<file path="src/rtl/chunk_compare.sv">
// Combinational CHUNK-wide unsigned three-way compare (lt / eq; gt is implied).
module chunk_compare #(
  parameter int CHUNK = 32
) (
  input  logic [CHUNK-1:0] a,
  input  logic [CHUNK-1:0] b,
  output logic             lt,
  output logic             eq
);
  assign lt = (a < b);
  assign eq = (a == b);
endmodule

</file>
<file path="config.mk">
export PLATFORM = ihp-sg13g2
export DESIGN_NAME = chunk_compare
export DESIGN_NICKNAME = d
export VERILOG_FILES = /design/src/rtl/chunk_compare.sv
export SDC_FILE = /design/constraint.sdc
export NUM_CORES = 1
export LEC_CHECK = 0
export BUFFER_PORTS_ARGS = -buffer_cell sg13g2_buf_2
export CAP_MARGIN = 30
export CORE_AREA = 18 18 81 84
export DETAILED_ROUTE_END_ITERATION = 16
export DIE_AREA = 0 0 99 102
export GPL_ROUTABILITY_DRIVEN = 0
export PLACE_DENSITY = 0.69
export REMOVE_ABC_BUFFERS = 1
export SYNTH_ARGS = -nofsm -noshare
export SYNTH_HDL_FRONTEND = slang
export SYNTH_SLANG_ARGS = --single-unit
export TNS_END_PERCENT = 5
</file>
<file path="constraint.sdc">
create_clock -name vclk -period 2.3
set_clock_uncertainty 0.1 [all_clocks]
set_input_delay 0.46 -clock vclk [all_inputs]
set_output_delay 0.46 -clock vclk [all_outputs]
set_load 0.01 [all_outputs]
</file>
==> summary.md, run 1 <==
| Metric | Value |
|---|---|
| Max transition margin | `0.933` |
| DRC Markers | `0` |
| Multiplexer area fraction after synthesis | `0` |
| Critical path endpoint category | `output port` |
| Max power group | `combinational logic` |
| Max frequency | `504 MHz` |
| Synth Area per Inst | `approximately 9.8 um2` |
| Worst Setup Start Kind | `input pin` |
| VDD IR max | `between 0.2 and 0.3 mV` |
| Die Wd | `about 100 um` |
| Setup TNS Final | `0 ns` |
| Max-cap violations | `0` |
| Initial DRC Count | `58` |
| Die area | `about 10000 um2` |
| Vias in the first global route | `around 1200` |
| Sequential-to-total area share from yosys stat | `0` |
| Worst-Margin Slew | `0.168 ns` |
| Main combinational cell family by area after synthesis | `simple AND/OR/NAND/NOR gates` |
| DRT Pass-1 Iters | `4` |
| Post-synthesis xor/xnor area fraction | `0.174` |
| Comb power | `about 0.00012 W` |
| Initial antenna violation count | `0` |
| P_seq | `0 W` |
| Layout cell share with drive strength beyond 1 | `0.332` |
| Status | `completed` |
| Post_cts resized | `0` |
| Cell Area, Synth | `approximately 1400 um2` |
| Antenna-violating nets left | `0` |
| Final setup viols | `0` |
| Initial core utilization | `0.354` |
| Post-route minimum period | `1.98 ns` |
| Fin util | `0.504` |
| Area Overhead vs Synth | `42.1%` |
| Vias | `~1100` |
| IO Port Bufs | `66` |
| Pwr Density | `61.3 nW/um2` |
| Fill cell count | `272` |
| Setup bufs post-CTS | `0` |
| DP HPWL | `3620 um` |
| Num tapcells | `0` |
| Row Count | `17` |
| Synth warn | `0` |
| Pin count of the biggest net entering global routing | `6` |
| RSZ-0062 raised after global routing | `false` |
| First-pass GRT wire length | `6370 um` |
| Arr. time, crit path | `approximately 1.4 ns` |
| Compound-Gate Fraction of Synth Area | `0.225` |
| Core area | `4010 um2` |
| Cell leakage power | `~130 nW` |
| Setup CP Type | `in -> out` |
| CP max FO | `3` |
| Die Y | `102 um` |
| Fin nets | `~280` |
| GRT overflow | `0` |
| Simple-gate share of the synthesized area | `0.529` |
| Sequential cell count | `0` |
| Tightest Hold Check Type | `in -> out` |
| Gr usage total | `0.0523` |
| Comb pwr share | `0.999` |
| Yosys cell types | `25` |
| Final wirelength | `roughly 3900 um` |
| Vias per cell | `5.15` |
| Final Hold Fails | `0` |
| Req. time, crit path | `1.74 ns` |
| Routed WL per cell | `around 18 um` |
| Psw | `0.0000550 W` |
| Hold_buf cts | `0` |
| Final Cycle Share | `0.863` |
| Sw frac | `0.445` |
| FF/Latch Area | `0 um2` |
| Pint | `between 0.00006 and 0.00007 W` |
| Seq pwr share | `0` |
| # clk buffers | `0` |
| ANT cells | `0` |
| Final max-slew violation count | `0` |
| Pins over their fanout limit | `0` |
| Num ports | `between 60 and 70` |
| Post-Syn Instances | `145` |
stage by stage:
| step | power, W | hold WS, ns | std cells | instance area (um2) | setup slack (ns) |
|---|---|---|---|---|---|
| 2_1_floorplan | 0.0000647 | 0.993 | 145 | 1420 | 0.561 |
| 3_3_place_gp | 0.000123 | 1.15 | 211 | 2020 | 0.309 |
| 3_5_place_dp | 0.000123 | 1.15 | 211 | 2020 | 0.305 |
| 4_1_cts | 0.000124 | 1.15 | 211 | 2020 | 0.302 |
| 5_1_grt | 0.000139 | 1.17 | 211 | 2020 | 0.170 |
| 6_report | 0.000124 | 1.15 | 211 | 2020 | 0.316 |
routing by layer:
layer   routed length [um]  track usage  vias up
Metal2                2140        0.124      453
Metal4                   5            0        0
Metal1                   -            -      631
Metal5                   0            0        -
Metal3                1750       0.0881        2
cells by family (layout without fill, tap and decap cells):
logic type | Yosys count | in the layout
AOI/OAI and AO/OA | 32 | 32
buffers and inverters | 17 | 83
and+or+nand+nor | 79 | 79
xor gates and xnor gates | 17 | 17
cell usage in the layout (no fill, tap or decap), drive strengths merged:
cell type	Yosys	routed
or2	2	2
inv	17	17
a21oi	9	9
nand2	9	9
and2	1	1
nand2b	20	20
nor2	5	5
a22oi	5	5
xor2	6	6
nand3	4	4
a221oi	3	3
o21ai	14	14
nor3	6	6
and4	1	1
and3	1	1
or4	1	1
buf	0	66
nand4	5	5
nor2b	16	16
nor4	5	5
xnor2	11	11
a21o	1	1
nand3b	3	3
synth_stat cells:
cell,n,area share
nand3_1,4,0.026
nand2b_2,1,0.010
nor3_1,6,0.038
a21o_1,1,0.0089
a22oi_1,5,0.038
nor2_1,5,0.026
a21oi_1,9,0.057
nand2b_1,19,0.12
xnor2_1,11,0.11
and4_1,1,0.010
and3_1,1,0.0089
nor2b_1,16,0.10
nand4_1,5,0.038
o21ai_1,14,0.089
nand3b_1,3,0.027
nand2_1,9,0.046
and2_1,1,0.0064
nor4_2,1,0.015
or4_1,1,0.010
xor2_1,6,0.061
a221oi_1,3,0.031
inv_1,15,0.057
nor4_1,4,0.031
inv_4,2,0.015
or2_1,2,0.013
worst paths after layout:
check / startpoint / endpoint / slack, ns / depth (start not counted)
setup / recovery: a[31] / lt / 0.32 / 9
hold / removal: b[31] / lt / 1.15 / 5
power by group through the flow:
stage / Clock, W / Combinational [W] / Sequential, W
floorplan: 0 / 0.0000647 / 0
global placement: 0 / 0.000123 / 0
detailed placement: 0 / 0.000123 / 0
CTS: 0 / 0.000124 / 0
global route: 0 / 0.000139 / 0
layout make-up:
type | count | area, um2 | share of cell area
multi-input combinational | 128 | 1320 | 0.652
inverter | 17 | 103 | 0.0512
timing repair buffer | 66 | 599 | 0.296
critical path: stages:
cell	delay [ns]
buf_2	0.07
inv_4	0.03
a22oi_1	0.08
and4_1	0.19
nand4_1	0.17
nor4_2	0.18
o21ai_1	0.08
and3_1	0.08
buf_2	0.08
Note: power is estimated with default switching activity, not from simulation.
==> inputs of run 2 (changes only) <==
Settings changed: SETUP_SLACK_MARGIN set to 0.4.
==> summary.md, run 2 (same netlist as run 1, synthesis figures left out) <==
| Metric | Value |
|---|---|
| Finished Layout Cells | `214 (+1.4%)` |
| Status | `completed` |
| Initial core utilization | `0.354 (unchanged)` |
| Max power group | `combinational logic` |
| DRT Pass-1 Iters | `4 (unchanged)` |
| Pwr Density | `61.7 nW/um2 (+0.63%)` |
| Worst Setup Start Kind | `input pin` |
| Seq pwr share | `0 (unchanged)` |
| Setup ws final | `0.379 ns (+0.0632 ns)` |
| CP max FO | `2 (-1)` |
| Comb power | `0.000130 W (+5%)` |
| Commonest non-fill, non-tap cells in the layout | `buf_2, nand2b_1, nor2b_1, inv_1, o21ai_1` |
| Sequential cell count | `0 (unchanged)` |
| Sw frac | `0.427 (-0.0178)` |
| Placed instance count | `211 (unchanged)` |
| Req. time, crit path | `1.74 ns (about the same)` |
| Final Hold Fails | `0 (unchanged)` |
| Num tapcells | `0 (unchanged)` |
| Area Overhead vs Synth | `48.3%` |
| Fin nets | `280 (+1.1%)` |
| GRT overflow | `0 (unchanged)` |
| Cell leakage power | `128 nW (-2.0%)` |
| Core area | `4010 um2 (unchanged)` |
| Hold Path Sink | `lt` |
| Most Crowded Layer GR | `Metal2` |
| FF/Latch Area | `0 um2 (unchanged)` |
| Vias per cell | `5.15 (about the same)` |
| Layout cell share with drive strength beyond 1 | `0.327 (-0.00465)` |
| Final Cycle Share | `0.835 (-0.0275)` |
| Critical path endpoint category | `output port` |
| Comb pwr share | `0.999 (about the same)` |
| Most common cell after layout, fill and taps aside | `buf_2` |
| Psw | `0.0000554 W (+0.76%)` |
| Max frequency | `521 MHz (+3.3%)` |
| Post-route minimum period | `1.92 ns (-0.0632 ns)` |
| Die Y | `102 um (unchanged)` |
| Vias in the first global route | `1196 (+1.1%)` |
| IO Port Bufs | `66 (unchanged)` |
| Hold Path Stages | `5 (unchanged)` |
| Vias | `1102 (+1.5%)` |
| First-pass GRT wire length | `6440 um (+1.0%)` |
| # clk buffers | `0 (unchanged)` |
| Final wirelength | `3950 um (+1.4%)` |
| Arr. time, crit path | `1.36 ns (-0.06 ns)` |
| Gr usage total | `0.0529 (+0.000626)` |
| Fin util | `0.525 (+0.0217)` |
| Die Wd | `99 um (unchanged)` |
| Worst-Margin Slew | `0.165 ns (-0.00342 ns)` |
| Grt Metal4 use | `0 (unchanged)` |
| RSZ-0062 raised after global routing | `true` |
| Hold_buf cts | `0 (unchanged)` |
| Routed WL per cell | `18.4 um (about the same)` |
| ANT cells | `0 (unchanged)` |
| Setup CP Type | `in -> out` |
| Min Hold Slack | `1.15 ns (+0.000440 ns)` |
| Final setup viols | `0 (unchanged)` |
| Max-cap violations | `0 (unchanged)` |
| Fill cell count | `263 (-3.3%)` |
| Max transition margin | `0.934 (+0.00136)` |
| Initial antenna violation count | `0 (unchanged)` |
| HP Start | `b[31]` |
| P_seq | `0 W` |
| Row Count | `17 (unchanged)` |
| Antenna-violating nets left | `0 (unchanged)` |
| Final max-slew violation count | `0 (unchanged)` |
| Tightest Hold Check Type | `in -> out` |
| GR Layer Usage Metal2 | `0.127 (+0.00329)` |
| Initial DRC Count | `56 (-3.4%)` |
| Pins over their fanout limit | `0 (unchanged)` |
| DRC Markers | `0 (unchanged)` |
| DP HPWL | `3620 um (unchanged)` |
| Pint | `0.0000743 W (+8.4%)` |
| Metal3 GRT Util | `0.0877 (-0.000372)` |
| Dpl ws | `0.305 ns (unchanged)` |
| Num ports | `66 (unchanged)` |
| Setup TNS Final | `0 ns (unchanged)` |
| Pin count of the biggest net entering global routing | `6 (unchanged)` |
| Die area | `10100 um2 (unchanged)` |
| VDD IR max | `0.384 mV (+28%)` |
run 2: cell count changes in the layout (fill, tap and decap cells not counted):
cell / before / now
buf_8: 0 / 2
buf_1: 0 / 3
buf_2: 66 / 63
buf_16: 0 / 1
run 2: worst max-delay path, cell delays in order:
cell	delay [ns]
buf_2	0.06
nor2b_1	0.08
a21oi_1	0.09
nor4_1	0.06
nor4_1	0.18
a21oi_1	0.11
o21ai_1	0.11
and3_1	0.13
buf_2	0.08
run 2: timing repair:
action / in CTS / in global routing
resized for setup: 4 / 0
setup buffers: 3 / 0
pin swaps: 7 / 0
endpoints found under the setup margin: 2 / 2
run 2: per-layer routing:
layer | wire length [um] | share of wire
Metal4 | 6 | 0.0015
Metal5 | 0 | 0
Metal2 | 2180 | 0.55
Metal3 | 1760 | 0.45
run 2: worst max-delay path by stage:
stage                     startpoint  end  depth (start not counted)
after floorplan                a[31]   lt                          7
after global placement         a[31]   lt                          9
after detailed placement       a[31]   lt                          9
after CTS                      b[21]   lt                          9
after global routing           a[31]   lt                          9
final                           a[5]   lt                          9
run 2: final cells by class:
type | count | area (um2) | share of cell area
multi-input combinational | 128 | 1320 | 0.625
timing repair buffer | 69 | 686 | 0.326
inverter | 17 | 103 | 0.0491
run 2: power by group through the flow:
stage               Combinational [W]  Clock, W  Sequential, W
floorplan                   0.0000647         0              0
global placement             0.000123         0              0
detailed placement           0.000123         0              0
CTS                          0.000130         0              0
global route                 0.000145         0              0
run 2: stage by stage:
stage	total power [W]	cell area, um2
2_1_floorplan	0.0000647	1420
3_3_place_gp	0.000123	2020
3_5_place_dp	0.000123	2020
4_1_cts	0.000130	2110
5_1_grt	0.000145	2110
6_report	0.000130	2110
==> inputs of run 3 (changes only) <==
Settings changed: PLACE_DENSITY 0.69 to 0.72.
Clock period 2.3 ns to 1.6 ns, I/O delays scaled along.
==> summary.md, run 3 (same netlist as run 1, synthesis figures left out) <==
| Metric | Value |
|---|---|
| Layout cell share with drive strength beyond 1 | `0.301 (-0.0258)` |
| Pint | `0.000121 W (+62%)` |
| DRC Markers | `0 (unchanged)` |
| Antenna-violating nets left | `0 (unchanged)` |
| Max power group | `combinational logic` |
| Max frequency | `around 620 MHz` |
| Vias in the first global route | `1228 (+2.7%)` |
| Hold Path Stages | `6 (+1)` |
| Vias per cell | `4.83 (-6.2%)` |
| Fill cell count | `273 (+3.8%)` |
| Row Count | `17 (unchanged)` |
| Critical path endpoint category | `output port` |
| Overall power | `0.000206 W (+58%)` |
| Dpl ws | `-0.0640 ns (-0.369 ns)` |
| Worst-Margin Slew | `0.153 ns (-0.0124 ns)` |
| Setup CP Type | `in -> out` |
| Max-cap violations | `0 (unchanged)` |
| Final setup viols | `1 (+1)` |
| VDD IR max | `0.563 mV (+47%)` |
| Setup ws final | `-0.0136 ns (-0.393 ns)` |
| Routed WL per cell | `17.4 um (-5.7%)` |
| Die area | `10100 um2 (unchanged)` |
| DRT Pass-1 Iters | `4 (unchanged)` |
| Area Overhead vs Synth | `63.3%` |
| Initial core utilization | `0.354 (unchanged)` |
| Final wirelength | `4160 um (+5.3%)` |
| Initial DRC Count | `30 (-46%)` |
| Die Y | `102 um (unchanged)` |
| Metal4 Wirelength | `73 um (+1100%)` |
| Seq pwr share | `0 (unchanged)` |
| Pin count of the biggest net entering global routing | `5 (-1)` |
| Fin nets | `305 (+8.9%)` |
| Gr usage total | `0.0538 (+0.000939)` |
| Final max-slew violation count | `0 (unchanged)` |
| Post-route minimum period | `approximately 1.6 ns` |
| Fin util | `0.579 (+0.0534)` |
| Comb power | `0.000206 W (+58%)` |
| Min Hold Slack | `0.905 ns (-0.242 ns)` |
| GRT overflow | `0 (unchanged)` |
| Status | `finished with violations` |
| Tightest Hold Check Type | `in -> out` |
| Comb pwr share | `1.000 (about the same)` |
| Die Wd | `99 um (unchanged)` |
| Sequential cell count | `0 (unchanged)` |
| Finished Cell Area | `2320 um2 (+10%)` |
| Worst Setup Start Kind | `input pin` |
| # clk buffers | `0 (unchanged)` |
| Placed Area | `2220 um2 (+9.7%)` |
| RSZ-0062 raised after global routing | `true` |
| Psw | `0.0000850 W (+53%)` |
| Num ports | `66 (unchanged)` |
| Num tapcells | `0 (unchanged)` |
| Commonest non-fill, non-tap cells in the layout | `buf_2, buf_1, nand2b_1, nor2b_1, inv_1` |
| First-pass GRT wire length | `6540 um (+1.6%)` |
| Core area | `4010 um2 (unchanged)` |
| P_seq | `0 W` |
| CP max FO | `2 (unchanged)` |
| Top sig layer | `Metal4` |
| Pwr Density | `88.7 nW/um2 (+44%)` |
| Arr. time, crit path | `1.19 ns (-0.17 ns)` |
| ANT cells | `0 (unchanged)` |
| Most common cell after layout, fill and taps aside | `buf_2` |
| Cell leakage power | `113 nW (-12%)` |
| Vias | `1155 (+4.8%)` |
| Post-route Metal2 wirelength | `2450 um (+12%)` |
| Multi-input logic area | `1330 um2 (+0.83%)` |
| Final Cycle Share | `1.01` |
| Initial antenna violation count | `0 (unchanged)` |
| Final Hold Fails | `0 (unchanged)` |
| Failing checks | `setup timing` |
| Sw frac | `0.413 (-0.0134)` |
| FF/Latch Area | `0 um2 (unchanged)` |
| Metal3 routed WL | `1640 um (-6.9%)` |
| IO Port Bufs | `66 (unchanged)` |
| Pins over their fanout limit | `0 (unchanged)` |
| Req. time, crit path | `1.18 ns (-0.56 ns)` |
| Max transition margin | `0.939 (+0.00496)` |
| DP HPWL | `3810 um (+5.4%)` |
-- run 3: cell count changes in the layout (fill, tap and decap cells not counted), sizes merged --
| cell | delta |
|---|---|
| buf | +25 |
-- run 3: timing repair --
item,CTS,global route
resized for setup,2,6
setup buffers,0,1
gates cloned,0,0
endpoints found under the setup margin,2,2
hold buffers,0,0
pin swaps,1,8
-- run 3: area by class of cell --
cell class / instances / share of cell area
Inverter: 17 / 0.0446
Multi-Input combinational cell: 128 / 0.572
Timing Repair Buffer: 94 / 0.383
-- run 3: final timing paths --
kind,to,slack (ns),start
max,lt,-0.01,b[21]
min,eq,0.90,a[1]
-- run 3: power groups by stage --
| stage | clock [W] | combinational [W] | sequential (W) |
|---|---|---|---|
| after CTS | 0 | 0.000197 | 0 |
| after global placement | 0 | 0.000190 | 0 |
| after global routing | 0 | 0.000229 | 0 |
| after floorplan | 0 | 0.0000930 | 0 |
| after detailed placement | 0 | 0.000193 | 0 |
-- run 3: routing by layer --
layer	up-vias	GRT usage
Metal2	447	0.140
Metal1	690	-
Metal4	0	0
Metal5	-	0
Metal3	18	0.0810
-- run 3: through the flow --
stage / setup TNS (ns) / cells
floorplan: 0 / 145
global placement: -0.0953 / 238
detailed placement: -0.105 / 238
CTS: -0.0242 / 238
global route: -0.159 / 239
finish: -0.0136 / 239
-- run 3: critical path: stages --
cell,delay (ns)
buf_2,0.06
nand2b_1,0.07
nand3_1,0.11
nor3_2,0.11
nand4_1,0.12
nor4_2,0.17
o21ai_1,0.07
and3_1,0.08
buf_2,0.08
